This design was run with modified .lib files in place of the original ASAP7 PDK's. Gate delays, capacitances and power were changed (see the excerpt below), so these are not the results of the original ASAP7. The PDK's .lef, .gds and wire RC files are unchanged.

File: src/rtl/booth_seq_mul.sv
// booth_seq_mul: sequential Booth multiplier with start/busy/done handshake.
//
// Operands are extended to WIDTH+2 bits (sign- or zero-extended according to
// is_signed) so a single two's-complement Booth datapath serves both modes.
// The product is truncated to 2*WIDTH bits, which is exact in both modes.
//
// Build option: define BOOTH_RADIX4_EN for radix-4 recoding, which takes
// WIDTH/2+1 iterations. By default, radix-2 recoding takes WIDTH+1 iterations.
// Ports, handshake and results are the same in both builds.
//
// Parameters:
//   WIDTH         operand width in bits (even, 4..32)
// Ports:
//   clk           rising-edge clock
//   rst           asynchronous active-high reset
//   start         request, sampled only in idle
//   is_signed     1 = two's-complement operands, 0 = unsigned; captured with start
//   multiplicand  operand A; captured with start
//   multiplier    operand B; captured with start
//   busy          high while calculating and during the done cycle
//   done          one-cycle completion pulse
//   result        2*WIDTH-bit product, held until the next completion
module booth_seq_mul #(
  parameter int unsigned WIDTH = 8
) (
  input  logic               clk,
  input  logic               rst,
  input  logic               start,
  input  logic               is_signed,
  input  logic [WIDTH-1:0]   multiplicand,
  input  logic [WIDTH-1:0]   multiplier,
  output logic               busy,
  output logic               done,
  output logic [2*WIDTH-1:0] result
);

  // Extended operand width, and the accumulator width. Two guard bits above the
  // extended operand keep the running sum (up to +/-2A in radix-4) from
  // overflowing before the arithmetic shift.
  localparam int unsigned XW = WIDTH + 2;
  localparam int unsigned HW = WIDTH + 4;

`ifdef BOOTH_RADIX4_EN
  localparam int unsigned Shift = 2;
  localparam int unsigned Iter  = WIDTH / 2 + 1;
`else
  localparam int unsigned Shift = 1;
  localparam int unsigned Iter  = WIDTH + 1;
`endif

  // The scanned multiplier bits leave the bottom of lo. After the last shift,
  // the product starts at bit Off of {hi, lo}. Bits below Off are unscanned
  // multiplier bits: bit 0 in radix-2, and none in radix-4.
  localparam int unsigned Off = XW - Iter * Shift;
  localparam int unsigned CW  = $clog2(Iter + 1);

  typedef enum logic [1:0] {
    StIdle,
    StCalc,
    StDone
  } state_e;

  state_e state_q, state_d;

  logic [XW-1:0]      mcand_q;
  logic [HW-1:0]      hi_q;
  logic [XW-1:0]      lo_q;
  logic               qm1_q;
  logic [CW-1:0]      cnt_q;
  logic [2*WIDTH-1:0] result_q;

  logic                      last_iter;
  logic [HW-1:0]             mcand_hw;
  logic [HW-1:0]             addend;
  logic [HW-1:0]             sum;
  logic signed [HW+XW-1:0]   comb_s;
  logic signed [HW+XW-1:0]   shifted;
  logic [2*WIDTH-1:0]        result_nxt;
  logic [XW-1:0]             mcand_ext;
  logic [XW-1:0]             mplier_ext;

  assign last_iter = (cnt_q == CW'(Iter - 1));

  // ---------------------------------------------------------------------------
  // FSM: state register
  // ---------------------------------------------------------------------------
  always_ff @(posedge clk or posedge rst) begin
    if (rst) begin
      state_q <= StIdle;
    end else begin
      state_q <= state_d;
    end
  end

  // ---------------------------------------------------------------------------
  // FSM: next state
  // ---------------------------------------------------------------------------
  always_comb begin
    state_d = state_q;
    unique case (state_q)
      StIdle:  if (start) state_d = StCalc;
      StCalc:  if (last_iter) state_d = StDone;
      StDone:  state_d = StIdle;
      default: state_d = StIdle;
    endcase
  end

  // ---------------------------------------------------------------------------
  // FSM: outputs
  // ---------------------------------------------------------------------------
  always_comb begin
    busy   = (state_q == StCalc) || (state_q == StDone);
    done   = (state_q == StDone);
    result = result_q;
  end

  // ---------------------------------------------------------------------------
  // Booth recoding and one shift-add step
  // ---------------------------------------------------------------------------
  always_comb begin
    mcand_ext  = is_signed ? {{2{multiplicand[WIDTH-1]}}, multiplicand}
                           : {2'b00, multiplicand};
    mplier_ext = is_signed ? {{2{multiplier[WIDTH-1]}}, multiplier}
                           : {2'b00, multiplier};
  end

  always_comb begin
    mcand_hw = {{(HW - XW){mcand_q[XW-1]}}, mcand_q};
    addend   = '0;
`ifdef BOOTH_RADIX4_EN
    case ({lo_q[1:0], qm1_q})
      3'b001, 3'b010: addend = mcand_hw;
      3'b011:         addend = {mcand_hw[HW-2:0], 1'b0};
      3'b100:         addend = -{mcand_hw[HW-2:0], 1'b0};
      3'b101, 3'b110: addend = -mcand_hw;
      default:        addend = '0;
    endcase
`else
    case ({lo_q[0], qm1_q})
      2'b01:   addend = mcand_hw;
      2'b10:   addend = -mcand_hw;
      default: addend = '0;
    endcase
`endif
    sum        = hi_q + addend;
    comb_s     = {sum, lo_q};
    shifted    = comb_s >>> Shift;
    result_nxt = shifted[Off +: 2*WIDTH];
  end

  // ---------------------------------------------------------------------------
  // Datapath registers
  // ---------------------------------------------------------------------------
  always_ff @(posedge clk or posedge rst) begin
    if (rst) begin
      mcand_q  <= '0;
      hi_q     <= '0;
      lo_q     <= '0;
      qm1_q    <= 1'b0;
      cnt_q    <= '0;
      result_q <= '0;
    end else begin
      unique case (state_q)
        StIdle: begin
          if (start) begin
            mcand_q <= mcand_ext;
            lo_q    <= mplier_ext;
            hi_q    <= '0;
            qm1_q   <= 1'b0;
            cnt_q   <= '0;
          end
        end
        StCalc: begin
          hi_q  <= shifted[HW+XW-1:XW];
          lo_q  <= shifted[XW-1:0];
          qm1_q <= lo_q[Shift-1];
          cnt_q <= cnt_q + 1'b1;
          if (last_iter) begin
            result_q <= result_nxt;
          end
        end
        default: ;
      endcase
    end
  end

endmodule

File: config.mk
export PLATFORM = asap7
export DESIGN_NAME = booth_seq_mul
export DESIGN_NICKNAME = d
export VERILOG_FILES = /design/src/rtl/booth_seq_mul.sv
export SDC_FILE = /design/constraint.sdc
export NUM_CORES = 1
export LEC_CHECK = 0
export BUFFER_PORTS_ARGS = -buffer_cell BUFx4_ASAP7_75t_R
export CORE_AREA = 1 1 13.8 14
export CORNER = TC
export DETAILED_ROUTE_END_ITERATION = 6
export DIE_AREA = 0 0 14.8 15
export PLACE_DENSITY = 0.5
export SLEW_MARGIN = 25
export SYNTH_ARGS = -nofsm -noshare
export SYNTH_HDL_FRONTEND = slang
export SYNTH_SLANG_ARGS = --single-unit
export TC_NLDM_LIB_FILES = /design/modified/asap7sc7p5t_AO_RVT_TT_nldm_211120.lib /design/modified/asap7sc7p5t_INVBUF_RVT_TT_nldm_220122.lib /design/modified/asap7sc7p5t_OA_RVT_TT_nldm_211120.lib /design/modified/asap7sc7p5t_SIMPLE_RVT_TT_nldm_211120.lib /design/modified/asap7sc7p5t_SEQ_RVT_TT_nldm_220123.lib
File: constraint.sdc
# times in ps, capacitances in fF
create_clock -name clk -period 1560 [get_ports clk]
set_input_delay 78 -clock clk [delete_from_list [all_inputs] [get_ports clk]]
set_output_delay 78 -clock clk [all_outputs]
set_load 2 [all_outputs]
File: asap7_excerpts/config.mk
# Some lines of asap7/config.mk
# The design's config.mk overrides what is set with ?=.
export DONT_USE_CELLS          = *x1p*_ASAP7* *xp*_ASAP7*
export DONT_USE_CELLS          += SDF* ICG*
export PLACE_DENSITY ?= 0.60
export MIN_ROUTING_LAYER       ?= M2
export MIN_CLK_ROUTING_LAYER   ?= M4
export MAX_ROUTING_LAYER       ?= M7
File: asap7_excerpts/tech.lef
# Some lines of asap7/lef/asap7_tech_1x_201209.lef
LAYER M1
  TYPE ROUTING ;
  DIRECTION VERTICAL ;
  PITCH 0.036 ;
  WIDTH 0.018 ;
END M1
LAYER M2
  TYPE ROUTING ;
  DIRECTION HORIZONTAL ;
  WIDTH 0.018 ;
  PITCH 0.045 0.036 ;
END M2
LAYER M3
  TYPE ROUTING ;
  DIRECTION VERTICAL ;
  PITCH 0.036 ;
  WIDTH 0.018 ;
END M3
LAYER M4
  TYPE ROUTING ;
  DIRECTION HORIZONTAL ;
  PITCH 0.048 ;
  WIDTH 0.024 ;
END M4
LAYER M5
  TYPE ROUTING ;
  DIRECTION VERTICAL ;
  PITCH 0.048 ;
  WIDTH 0.024 ;
END M5
LAYER M6
  TYPE ROUTING ;
  DIRECTION HORIZONTAL ;
  PITCH 0.064 ;
  WIDTH 0.032 ;
END M6
LAYER M7
  TYPE ROUTING ;
  DIRECTION VERTICAL ;
  PITCH 0.064 ;
  WIDTH 0.032 ;
  TYPE ROUTING ;
  DIRECTION VERTICAL ;
END M7
# Some lines of asap7/lef/asap7sc7p5t_28_R_1x_220121a.lef
SITE asap7sc7p5t
  CLASS CORE ;
  SIZE 0.054 BY 0.270 ;
END asap7sc7p5t
File: asap7_excerpts/setRC.tcl
# Some lines of asap7/setRC.tcl
# kohm/um and fF/um, for estimates until the routed wires are extracted.
set_layer_rc -layer M2 -resistance 4.62311E-02 -capacitance 1.84542E-01
set_layer_rc -layer M3 -resistance 3.63251E-02 -capacitance 1.53955E-01
set_layer_rc -layer M4 -resistance 2.03083E-02 -capacitance 1.89434E-01
set_layer_rc -layer M5 -resistance 1.93005E-02 -capacitance 1.71593E-01
set_layer_rc -layer M6 -resistance 1.18619E-02 -capacitance 1.76146E-01
set_layer_rc -layer M7 -resistance 1.25311E-02 -capacitance 1.47030E-01
set_wire_rc -signal -resistance 3.23151E-02 -capacitance 1.73323E-01
set_wire_rc -clock -resistance 5.13971E-02 -capacitance 1.44549E-01
File: asap7_excerpts/modified/cells.lib
/* Modified .lib (not the original ASAP7 values) */
/* Excerpt of the modified library that the flow read. Cells: for some kinds of gate, the type with
   the most instances after synthesis. Some cells of the worst setup path after synthesis are
   included. Some of that path's arcs have their delay table, with only the index points near the
   path's slews and loads. Where several tables fit an arc's edges, the slowest sets its delay;
   tables that set no delay on this path are left out. Further tables are examples, with their first
   few index points only. Units and nominal conditions, the same in each file, are given once.
   Everything else is left out. */
/* /design/modified/asap7sc7p5t_AO_RVT_TT_nldm_211120.lib (modified) */
library (asap7sc7p5t_AO_RVT_TT_nldm_211120) {
  delay_model : table_lookup;
  capacitive_load_unit (1,ff);
  leakage_power_unit : "1pW";
  time_unit : "1ps";
  voltage_unit : "1V";
  nom_voltage : 0.7;
  lu_table_template (delay_template_7x7_x1) {
    variable_1 : input_net_transition;
    variable_2 : total_output_net_capacitance;
  }
  cell (AO21x1_ASAP7_75t_R) {
    area : 0.08748;
    leakage_power () {
      value : 126.186;
    }
    pin (Y) {
      direction : output;
      function : "(A1 * A2) + (B)";
    }
    pin (A1) {
      direction : input;
      capacitance : 0.583826;
    }
    pin (A2) {
      direction : input;
      capacitance : 0.598521;
    }
    pin (B) {
      direction : input;
      capacitance : 0.599274;
    }
  }
  cell (AO32x1_ASAP7_75t_R) {
    area : 0.11664;
    pin (Y) {
      direction : output;
      function : "(A1 * A2 * A3) + (B1 * B2)";
      timing () {
        related_pin : "A3";
        timing_sense : positive_unate;
        timing_type : combinational;
        when : "(A1 * A2 * B1 * !B2)";
        cell_fall (delay_template_7x7_x1) {
          index_1 ("5, 10, 20");
          index_2 ("0.72, 1.44");
          values ( \
            "28.3552, 31.6335", \
            "29.6915, 32.958", \
            "32.2242, 35.4987" \
          );
        }
      }
    }
    pin (A1) {
      direction : input;
      capacitance : 0.527519;
    }
    pin (A2) {
      direction : input;
      capacitance : 0.437716;
    }
    pin (A3) {
      direction : input;
      capacitance : 0.488593;
    }
    pin (B1) {
      direction : input;
      capacitance : 0.465204;
    }
    pin (B2) {
      direction : input;
      capacitance : 0.42119;
    }
  }
}
/* /design/modified/asap7sc7p5t_INVBUF_RVT_TT_nldm_220122.lib (modified) */
library (asap7sc7p5t_INVBUF_RVT_TT_nldm_211120) {
  lu_table_template (delay_template_7x7_x1) {
    variable_1 : input_net_transition;
    variable_2 : total_output_net_capacitance;
  }
  cell (BUFx2_ASAP7_75t_R) {
    area : 0.0729;
    leakage_power () {
      value : 135.062;
    }
    pin (Y) {
      direction : output;
      function : "A";
      timing () {
        related_pin : "A";
        timing_sense : positive_unate;
        timing_type : combinational;
        cell_fall (delay_template_7x7_x1) {
          index_1 ("20, 40, 80");
          index_2 ("5.76, 11.52, 23.04");
          values ( \
            "25.2922, 33.019, 47.9186", \
            "30.5775, 38.2545, 53.0878", \
            "37.9996, 45.7595, 60.7214" \
          );
        }
      }
    }
    pin (A) {
      direction : input;
      capacitance : 0.486194;
    }
  }
  cell (INVx1_ASAP7_75t_R) {
    area : 0.04374;
    leakage_power () {
      value : 35.2996;
    }
    pin (Y) {
      direction : output;
      function : "!A";
    }
    pin (A) {
      direction : input;
      capacitance : 0.613729;
    }
  }
  cell (INVx4_ASAP7_75t_R) {
    area : 0.08748;
    pin (Y) {
      direction : output;
      function : "!A";
      timing () {
        related_pin : "A";
        timing_sense : negative_unate;
        timing_type : combinational;
        cell_rise (delay_template_7x7_x1) {
          index_1 ("40, 80");
          index_2 ("2.88, 5.76, 11.52");
          values ( \
            "19.603, 26.4705, 36.7175", \
            "26.3741, 35.7863, 50.0886" \
          );
        }
      }
    }
    pin (A) {
      direction : input;
      capacitance : 2.31309;
    }
  }
}
/* /design/modified/asap7sc7p5t_OA_RVT_TT_nldm_211120.lib (modified) */
library (asap7sc7p5t_OA_RVT_TT_nldm_211120) {
  lu_table_template (delay_template_7x7_x1) {
    variable_1 : input_net_transition;
    variable_2 : total_output_net_capacitance;
  }
  power_lut_template (power_template_7x7_x1) {
    variable_1 : input_transition_time;
    variable_2 : total_output_net_capacitance;
  }
  cell (OA211x2_ASAP7_75t_R) {
    area : 0.11664;
    pin (Y) {
      direction : output;
      function : "(A1 * B * C) + (A2 * B * C)";
      timing () {
        related_pin : "C";
        timing_sense : positive_unate;
        timing_type : combinational;
        when : "(A1 * A2 * B)";
        cell_fall (delay_template_7x7_x1) {
          index_1 ("40, 80");
          index_2 ("1.44, 2.88, 5.76");
          values ( \
            "65.2039, 70.5332, 78.982", \
            "83.9596, 89.3755, 97.8394" \
          );
        }
      }
    }
    pin (A1) {
      direction : input;
      capacitance : 0.595472;
    }
    pin (A2) {
      direction : input;
      capacitance : 0.630628;
    }
    pin (B) {
      direction : input;
      capacitance : 0.480451;
    }
    pin (C) {
      direction : input;
      capacitance : 0.493434;
    }
  }
  cell (OA21x2_ASAP7_75t_R) {
    area : 0.10206;
    leakage_power () {
      value : 104.915;
    }
    pin (Y) {
      direction : output;
      function : "(A1 * B) + (A2 * B)";
      internal_power () {
        related_pin : "B";
        when : "(!A1 * A2)";
        rise_power (power_template_7x7_x1) {
          index_1 ("5, 10");
          index_2 ("1.44, 2.88");
          values ( \
            "0.133873, 0.140342", \
            "0.131019, 0.137293" \
          );
        }
      }
    }
    pin (A1) {
      direction : input;
      capacitance : 0.676714;
    }
    pin (A2) {
      direction : input;
      capacitance : 0.713567;
    }
    pin (B) {
      direction : input;
      capacitance : 0.698638;
    }
  }
}
/* /design/modified/asap7sc7p5t_SIMPLE_RVT_TT_nldm_211120.lib (modified) */
library (asap7sc7p5t_SIMPLE_RVT_TT_nldm_211120) {
  lu_table_template (delay_template_7x7_x1) {
    variable_1 : input_net_transition;
    variable_2 : total_output_net_capacitance;
  }
  power_lut_template (power_template_7x7_x1) {
    variable_1 : input_transition_time;
    variable_2 : total_output_net_capacitance;
  }
  cell (AND2x2_ASAP7_75t_R) {
    area : 0.08748;
    leakage_power () {
      value : 130.314;
    }
    pin (Y) {
      direction : output;
      function : "(A * B)";
      timing () {
        related_pin : "A";
        timing_sense : positive_unate;
        timing_type : combinational;
        cell_rise (delay_template_7x7_x1) {
          index_1 ("5, 10");
          index_2 ("1.44, 2.88, 5.76");
          values ( \
            "25.3119, 29.9793, 38.0887", \
            "26.8897, 31.5431, 39.6836" \
          );
        }
      }
    }
    pin (A) {
      direction : input;
      capacitance : 0.531659;
    }
    pin (B) {
      direction : input;
      capacitance : 0.578954;
    }
  }
  cell (FAx1_ASAP7_75t_R) {
    area : 0.20412;
    leakage_power () {
      value : 159.142;
    }
    pin (CON) {
      direction : output;
      function : "(!A * !B) + (!A * !CI) + (!B * !CI)";
      timing () {
        related_pin : "CI";
        timing_sense : negative_unate;
        timing_type : combinational;
        when : "(A * !B)";
        cell_fall (delay_template_7x7_x1) {
          index_1 ("80, 160");
          index_2 ("1.44, 2.88");
          values ( \
            "52.3103, 67.5724", \
            "68.409, 88.5408" \
          );
        }
      }
    }
    pin (SN) {
      direction : output;
      function : "(A * B * !CI) + (A * !B * CI) + (!A * B * CI) + (!A * !B * !CI)";
    }
    pin (A) {
      direction : input;
      capacitance : 2.11927;
    }
    pin (B) {
      direction : input;
      capacitance : 2.31618;
    }
    pin (CI) {
      direction : input;
      capacitance : 1.73357;
    }
  }
  cell (NAND2x1_ASAP7_75t_R) {
    area : 0.08748;
    leakage_power () {
      value : 56.566;
    }
    pin (Y) {
      direction : output;
      function : "(!A) + (!B)";
      timing () {
        related_pin : "A";
        timing_sense : negative_unate;
        timing_type : combinational;
        cell_fall (delay_template_7x7_x1) {
          index_1 ("20, 40");
          index_2 ("2.88, 5.76, 11.52");
          values ( \
            "14.246, 20.9506, 34.2841", \
            "17.4208, 24.8487, 38.3053" \
          );
        }
      }
    }
    pin (A) {
      direction : input;
      capacitance : 1.0694;
    }
    pin (B) {
      direction : input;
      capacitance : 1.06956;
    }
  }
  cell (NOR2x1_ASAP7_75t_R) {
    area : 0.08748;
    leakage_power () {
      value : 64.009;
    }
    pin (Y) {
      direction : output;
      function : "(!A * !B)";
      timing () {
        related_pin : "A";
        timing_sense : negative_unate;
        timing_type : combinational;
        cell_rise (delay_template_7x7_x1) {
          index_1 ("5, 10, 20");
          index_2 ("0.72, 1.44");
          values ( \
            "12.4398, 16.2004", \
            "14.4552, 18.2454", \
            "17.655, 21.8725" \
          );
        }
      }
    }
    pin (A) {
      direction : input;
      capacitance : 1.12152;
    }
    pin (B) {
      direction : input;
      capacitance : 1.13924;
    }
  }
  cell (OR3x1_ASAP7_75t_R) {
    area : 0.08748;
    leakage_power () {
      value : 120.52;
    }
    pin (Y) {
      direction : output;
      function : "(A) + (B) + (C)";
      timing () {
        related_pin : "B";
        timing_sense : positive_unate;
        timing_type : combinational;
        cell_fall (delay_template_7x7_x1) {
          index_1 ("10, 20, 40, 80");
          index_2 ("0.72, 1.44, 2.88");
          values ( \
            "35.4275, 39.8737, 47.2366", \
            "38.398, 42.846, 50.2046", \
            "43.9535, 48.4557, 55.8748", \
            "52.317, 57.0489, 64.7287" \
          );
        }
      }
    }
    pin (A) {
      direction : input;
      capacitance : 0.644745;
    }
    pin (B) {
      direction : input;
      capacitance : 0.602838;
    }
    pin (C) {
      direction : input;
      capacitance : 0.603149;
    }
  }
  cell (TIEHIx1_ASAP7_75t_R) {
    area : 0.04374;
    leakage_power () {
      value : 1.0522;
    }
    pin (H) {
      direction : output;
      function : "1";
    }
  }
  cell (XNOR2x2_ASAP7_75t_R) {
    area : 0.16038;
    leakage_power () {
      value : 229.441;
    }
    pin (Y) {
      direction : output;
      function : "(A * B) + (!A * !B)";
      timing () {
        related_pin : "A";
        timing_sense : positive_unate;
        timing_type : combinational;
        when : "B";
        cell_rise (delay_template_7x7_x1) {
          index_1 ("5, 10, 20");
          index_2 ("1.44, 2.88, 5.76");
          values ( \
            "24.5785, 28.7265, 35.8499", \
            "25.8744, 30.0219, 37.1467", \
            "28.3977, 32.5314, 39.6297" \
          );
        }
      }
      internal_power () {
        related_pin : "B";
        when : "!A";
        rise_power (power_template_7x7_x1) {
          index_1 ("5, 10");
          index_2 ("1.44, 2.88, 5.76");
          values ( \
            "0.303608, 0.308468, 0.313243", \
            "0.301154, 0.305812, 0.310412" \
          );
        }
      }
    }
    pin (A) {
      direction : input;
      capacitance : 0.787851;
    }
    pin (B) {
      direction : input;
      capacitance : 0.761682;
    }
  }
}
/* /design/modified/asap7sc7p5t_SEQ_RVT_TT_nldm_220123.lib (modified) */
library (asap7sc7p5t_SEQ_RVT_TT_nldm_220123) {
  lu_table_template (delay_template_7x7) {
    variable_1 : input_net_transition;
    variable_2 : total_output_net_capacitance;
  }
  power_lut_template (passive_power_template_7x1) {
    variable_1 : input_transition_time;
  }
  cell (DFFASRHQNx1_ASAP7_75t_R) {
    area : 0.37908;
    leakage_power () {
      value : 334.724;
    }
    pin (QN) {
      direction : output;
      function : "IQN";
      timing () {
        related_pin : "CLK";
        timing_sense : non_unate;
        timing_type : rising_edge;
        cell_fall (delay_template_7x7) {
          index_1 ("5, 10, 20");
          index_2 ("1.44, 2.88, 5.76");
          values ( \
            "64.5276, 74.6099, 89.5163", \
            "66.4423, 76.5294, 91.4357", \
            "70.1708, 80.2599, 95.1688" \
          );
        }
      }
    }
    pin (CLK) {
      direction : input;
      capacitance : 0.541592;
      internal_power () {
        when : "(!D * !RESETN * !SETN * !QN)";
        rise_power (passive_power_template_7x1) {
          index_1 ("5, 10, 20");
          values ( \
            "0.18691, 0.184876, 0.18146" \
          );
        }
      }
    }
    pin (D) {
      direction : input;
      capacitance : 0.657164;
    }
    pin (RESETN) {
      direction : input;
      capacitance : 0.865554;
    }
    pin (SETN) {
      direction : input;
      capacitance : 1.26296;
    }
    ff (IQN,IQNN) {
      clear : "!SETN";
      clocked_on : "CLK";
      next_state : "!D";
      preset : "!RESETN";
    }
  }
}
(results with the modified .lib)
After elaboration in Yosys (flattened, before gate mapping):

Cells that the tools add are included.

* add/sub/neg operators: 3
* multiply operators: 0
* div/mod/pow operators: 0
* $lt $le $gt $ge: 0
* eq/ne operators: 7
* shift operators: 0
* muxes and demuxes: 14
* bitwise operators: 0
* reductions and logical operators: 7

Operator list (count)
* 12-bit case mux with 2 select lines: 2
* 10-bit 2-to-1 mux: 3
* 10-bit case mux with 2 select lines: 1
* 12-bit adder: 1
* 12-bit 2-to-1 mux: 1
* 12-bit negation: 1
* 4-bit case mux with 2 select lines: 1
* 2-bit AND reduction: 4
* 4-bit by 1-bit adder with 4-bit output (second input constant): 1
* 2-bit by 1-bit equality test with 1-bit output (second input constant): 2
* 2-bit equality test (second input constant): 2
* 4-bit equality test (second input constant): 1
* 2-bit 2-to-1 mux: 2
* 4-bit 2-to-1 mux: 1
* 2-bit != test (second input constant): 2
* 2-bit case mux with 2 select lines: 1
* 2-bit zero test: 1
* 1-bit case mux with 2 select lines: 1
* 2-bit nonzero test: 1
* 1-bit logical OR: 1
* 1-bit 2-to-1 mux: 1

* register bits: 55
* bits in latches: 0
* memory bits (writable): 0
* memory bits (read-only): 0
* bits of input ports: 20
* output and inout port bits: 18
* logic and storage cells: 38
* memories kept: 0

Longest topological paths before layout:

* word-level depth: 4
* gate-level depth with buffers: 14
* mapped depth without buffers: 13

Worst setup path after synthesis:

OpenSTA, ideal clock, no wires.

* path type: reg-to-reg
* start: register lo_q[0]
* end: register hi_q[8]
* setup time: 9.6 ps
* data arrival time: 668.3 ps
* required time: 1550.4 ps
* setup slack: 882.0 ps
* cell stages (with the launch flop): 15
* buffers on the path: 1
* period minus slack after synthesis: 678.0 ps
* path through: DFFASRHQNx1 INVx4 NAND2x1 BUFx2 AO21x1 OR2x2 FAx1 FAx1 OA211x2 OR4x1 OA211x2 MAJx2 OA211x2 OR3x1 AO32x1

* longest elaborated chain between the ends: 4
* elaborated cells on any way between the ends: 5
* classes of those cells: add/sub: 1; eq/ne: 2; mux: 2

RTL lines
* start: declaration: RTL line 67 `logic [XW-1:0] lo_q;`
* start signal: assignment: RTL line 167 `lo_q <= mplier_ext;`
* start signal: assignment: RTL line 175 `lo_q <= shifted[XW-1:0];`
* 2-bit equality test or 2-bit by 1-bit equality test with 1-bit output (tied branches): RTL line 139 `case ({lo_q[0], qm1_q})`
* 12-bit case mux with 2 select lines *: RTL line 139
* 12-bit adder *: RTL line 145 `sum = hi_q + addend;`
* 12-bit case mux with 2 select lines *: RTL line 163 `unique case (state_q)`
* end signal: assignment: RTL line 174 `hi_q <= shifted[HW+XW-1:XW];`
* end: declaration: RTL line 66 `logic [HW-1:0] hi_q;`

Mark *: on every way between the ends. The rest lies on a longest branch, timed or not.
A chain may end at the register's enable or synchronous reset.

Final worst setup path:

Same ends and word-level chain as after synthesis.

Cells and area after synthesis, for the excerpt's cell types:

Cells by type
* DFFASRHQNx1: count 53, area 20.091 µm²
* OA21x2: count 35, area 3.572 µm²
* INVx1: count 32, area 1.400 µm²
* NAND2x1: count 31, area 2.712 µm²
* AO21x1: count 20, area 1.750 µm²
* XNOR2x2: count 17, area 2.726 µm²
* BUFx2: count 17, area 1.239 µm²
* OA211x2: count 12, area 1.400 µm²
* AND2x2: count 12, area 1.050 µm²
* AO32x1: count 9, area 1.050 µm²
* NOR2x1: count 9, area 0.787 µm²
* OR3x1: count 9, area 0.787 µm²
* FAx1: count 2, area 0.408 µm²
* INVx4: count 1, area 0.087 µm²
* TIEHIx1: count 1, area 0.044 µm²
* other types (21): count 56, area 7.261 µm²
* total: count 316, area 46.364 µm²

Slew, load and delay along the worst setup path after synthesis:

OpenSTA, ideal clock, no wires.

* path type: reg-to-reg
* clock arrival at the launching flip-flop: 0.0 ps

Arc by arc
* DFFASRHQNx1: arc CLK->QN, transitions rise->fall, input transition 0.0 ps, fanout 3, output load 4.51 fF, cell delay 81.1 ps
* INVx4: arc A->Y, transitions fall->rise, input transition 53.9 ps, fanout 5, output load 3.44 fF, cell delay 23.5 ps
* NAND2x1: arc A->Y, transitions rise->fall, input transition 26.9 ps, fanout 5, output load 2.95 fF, cell delay 15.5 ps
* BUFx2: arc A->Y, transitions fall->fall, input transition 24.4 ps, fanout 10, output load 6.48 fF, cell delay 27.4 ps
* AO21x1: arc A1->Y, transitions fall->fall, input transition 20.7 ps, fanout 2, output load 1.24 fF, cell delay 25.5 ps
* OR2x2: arc B->Y, transitions fall->fall, input transition 13.1 ps, fanout 1, output load 1.73 fF, cell delay 32.0 ps
* FAx1: arc CI->CON, transitions fall->rise, input transition 15.4 ps, fanout 3, output load 3.94 fF, cell delay 63.9 ps
* FAx1: arc CI->CON, transitions rise->fall, input transition 120.0 ps, fanout 3, output load 1.84 fF, cell delay 65.3 ps
* OA211x2: arc C->Y, transitions fall->fall, input transition 79.1 ps, fanout 1, output load 0.60 fF, cell delay 80.4 ps
* OR4x1: arc C->Y, transitions fall->fall, input transition 18.4 ps, fanout 2, output load 1.28 fF, cell delay 52.0 ps
* OA211x2: arc A1->Y, transitions fall->fall, input transition 22.5 ps, fanout 1, output load 1.11 fF, cell delay 45.8 ps
* MAJx2: arc C->Y, transitions fall->fall, input transition 18.9 ps, fanout 2, output load 1.34 fF, cell delay 41.9 ps
* OA211x2: arc A1->Y, transitions fall->fall, input transition 16.9 ps, fanout 2, output load 1.76 fF, cell delay 46.4 ps
* OR3x1: arc B->Y, transitions fall->fall, input transition 21.9 ps, fanout 1, output load 0.48 fF, cell delay 37.5 ps
* AO32x1: arc A3->Y, transitions fall->fall, input transition 12.9 ps, fanout 1, output load 0.65 fF, cell delay 30.1 ps

* data arrival time: 668.3 ps
* required time: 1550.4 ps
* setup slack: 882.0 ps

(results with the modified .lib)
==> results by group <==
Run status
  • Status: finished clean

Power and ir drop
  • Pwr/cell area: about 4600 nW/um2
  • Pwr Total: 0.251 mW
  • Peak supply drop: 0.766 mV
  • Leakage power: between 30 and 40 nW

Clocking
  • Hold_buf cts: 0
  • Post-cts gate resize count: 0
  • CTS tree: built
  • Worst-Skew Late Latency: 49 ps
  • Clk buf depth: 2
  • Clock H-tree levels: 2
  • Clock Tree Root: BUFx4
  • Number of CTS-inserted buffers: 5
  • # Post-CTS Setup Buffers: 0
  • Clock Sinks: 53
  • Clk slew on worst S/H paths: 27 ps

Logic synthesis
  • Synth top cells by count: 53 x DFFASRHQNx1, 35 x OA21x2, 32 x INVx1
  • Post-Syn Area per Cell: 0.147 um2
  • Post-Synthesis Cells: ~320
  • Main flop type after synthesis: DFFASRHQNx1
  • Cell taking the most area after synthesis: DFFASRHQNx1
  • Synth top area share: 0.433
  • Most frequent cell after synthesis: DFFASRHQNx1
  • Post-Syn Area: 46.4 um2
  • Synth Warn #: 1
  • Sequential-to-total area share from yosys stat: 0.433
  • Seq cells post-synth: 53
  • Synth unique cells: 36
  • Async SR Flop Fraction: 1.00
  • Ranking of synthesized cells by area: DFFASRHQNx1 43%, OA21x2 7.7%, XNOR2x2 5.9%, NAND2x1 5.8%, AO21x1 3.8%

Finish
  • Post-Layout Cell Count: 489
  • Area delta synth->final: 17.6%
  • Finished Cell Area: 54.5 um2
  • Reg area: about 20 um2
  • Area occupied by multi-input gates: 23.1 um2
  • FILL cells: 787
  • Fraction of layout cells with a size suffix above 1: 0.365
  • Fin nets: 416
  • ANT cells: 0

Critical path
  • CP Max Fanout: 14
  • Startpoint Class: flop
  • Critical Path End Type: flop
  • CP required: approximately 1600 ps
  • CP Class: flop to flop
  • WP data arrival: approximately 750 ps
  • Setup slack, reg-to-reg: 855 ps

Job
  • Max-capacitance violation count: 0

Route
  • Vias per cell: approximately 6.2
  • Initial detailed-routing violation count: 50
  • First-pass DRT Iterations: 3
  • Via Count: 3,052
  • # DRC: 0
  • WL/cell: 1.90 um
  • Total routed wirelength: 928 um
  • Post-DRT Antenna Nets: 0

GRT
  • GR Util All Layers: 0.0527
  • Vias in the first global route: between 2,000 and 3,000
  • Total gr overflow: 0
  • First-pass GRT wire length: 1470 um
  • Largest net degree at the start of global routing: 54

STA
  • Final Skew: approximately 3.8 ps
  • Slew Viols, Final: 0
  • Setup TNS: 0 ps
  • Final Cycle Share: 0.452
  • Rel. slew slack: 0.355
  • Least-Margin Pin Slew: between 200 and 250 ps
  • Max Fclk: 1420 MHz
  • Final Setup Violations: 0
  • Period minus WS final: 705 ps
  • RSZ-0062 raised after global routing: no
  • Final Hold Viols: 0
  • Hold WS: approximately 56 ps

Floorplan
  • Boundary pin count: 38
  • Starting density of the core: 0.287
  • Core outline area: 162 um2
  • Die height: about 15 um
  • Die Area: 222 um2
  • Site Rows: 47
  • Die Span X: 14.8 um

Placement
  • Cells after DPL: 481
  • Dpl hpwl: 668 um
  • Port bufs: 37
  • Placed inst area: 53.7 um2
  • RePlAce Congestion: 0.532

Min path
  • Worst hold path class: input port to flop
## metal layers
layer	share of wire	vias up	routed length [um]	track usage
M1	-	1176	-	-
M2	0.44	1743	404	0.127
M3	0.47	115	439	0.0991
M4	0.070	18	65	0.0174
M5	0.020	0	19	0.0147
M6	0	0	0	0
M7	0	-	0	0
## worst max-delay path, stage by stage, from the launching register on
cell and delay [ps]:
DFFASRHQNx1 91, INVx4 25, NAND2x1 33, AO21x1 35, OR2x2 33, FAx1 66, FAx1 70, OA211x2 82
OR4x1 54, OA211x2 48, MAJx2 43, OA211x2 48, OR3x1 38, AO32x1 31
## placed cells by master, fill, tap and decap left out, drive strengths merged, types with 2 or more instances in the layout
cell type and count:
AOI22 2, AND2 12, OR3 9, OA22 4
AOI21 5, NOR2 9, MAJ 2, AND4 3
AND3 5, NAND2 31, AO21 20, XNOR2 19
DFFASRHQN 53, XOR2 3, OA21 35, FA 2
AO32 9, OAI22 8, BUF 45, OA211 12
OR2 7, TIEHI 53, OAI21 4, INV 35
## flip-flops by register name (all words and copies together), names as in the netlist
name,flops
cnt_q,4
lo_q,10
qm1_q,1
state_q,2
hi_q,11
mcand_q,9
result,16
## worst paths after layout
path / startpoint / depth (start not counted) / endpoint
min reg2reg: lo_q[1] / 1 / lo_q[1]
min: multiplicand[4] / 2 / mcand_q[4]
min in group asynchronous: rst / 3 / result[0]
max in group asynchronous: rst / 3 / hi_q[0]
max reg2reg: lo_q[0] / 13 / hi_q[8]
max: lo_q[0] / 13 / hi_q[8]
## kinds of logic after synthesis
| family | Yosys count | synth area share |
|---|---|---|
| xor gates and xnor gates | 22 | 0.0767 |
| and+or+nand+nor | 79 | 0.153 |
| AOI/OAI and AO/OA | 104 | 0.255 |
| DFF | 53 | 0.433 |
| other | 1 | 0.000943 |
| buffers and inverters | 53 | 0.0670 |
| adders and majority gates | 4 | 0.0145 |
## through the flow
stage          worst slack [ps]   util
2_1_floorplan               882      -
3_3_place_gp                869  0.332
3_5_place_dp                861  0.332
4_1_cts                     854  0.337
5_1_grt                     827  0.337
6_report                    855  0.337
## final cells by class
class | count | share of cell area
clock inverter | 2 | 0.00374
multi-input combinational | 209 | 0.424
clock buffer | 6 | 0.0110
timing repair buffer | 39 | 0.0725
inverter | 33 | 0.0275
tie | 53 | 0.0425
sequential | 53 | 0.368
tap | 94 | 0.0503
## report_power, final
part           total [mW]  switching, mW  internal [mW]
Sequential         0.0727         0.0231         0.0496
Clock              0.0207         0.0156        0.00513
Combinational       0.158         0.0833         0.0746
Total               0.251          0.122          0.129
No activity file was read; power rests on OpenSTA's default activity.
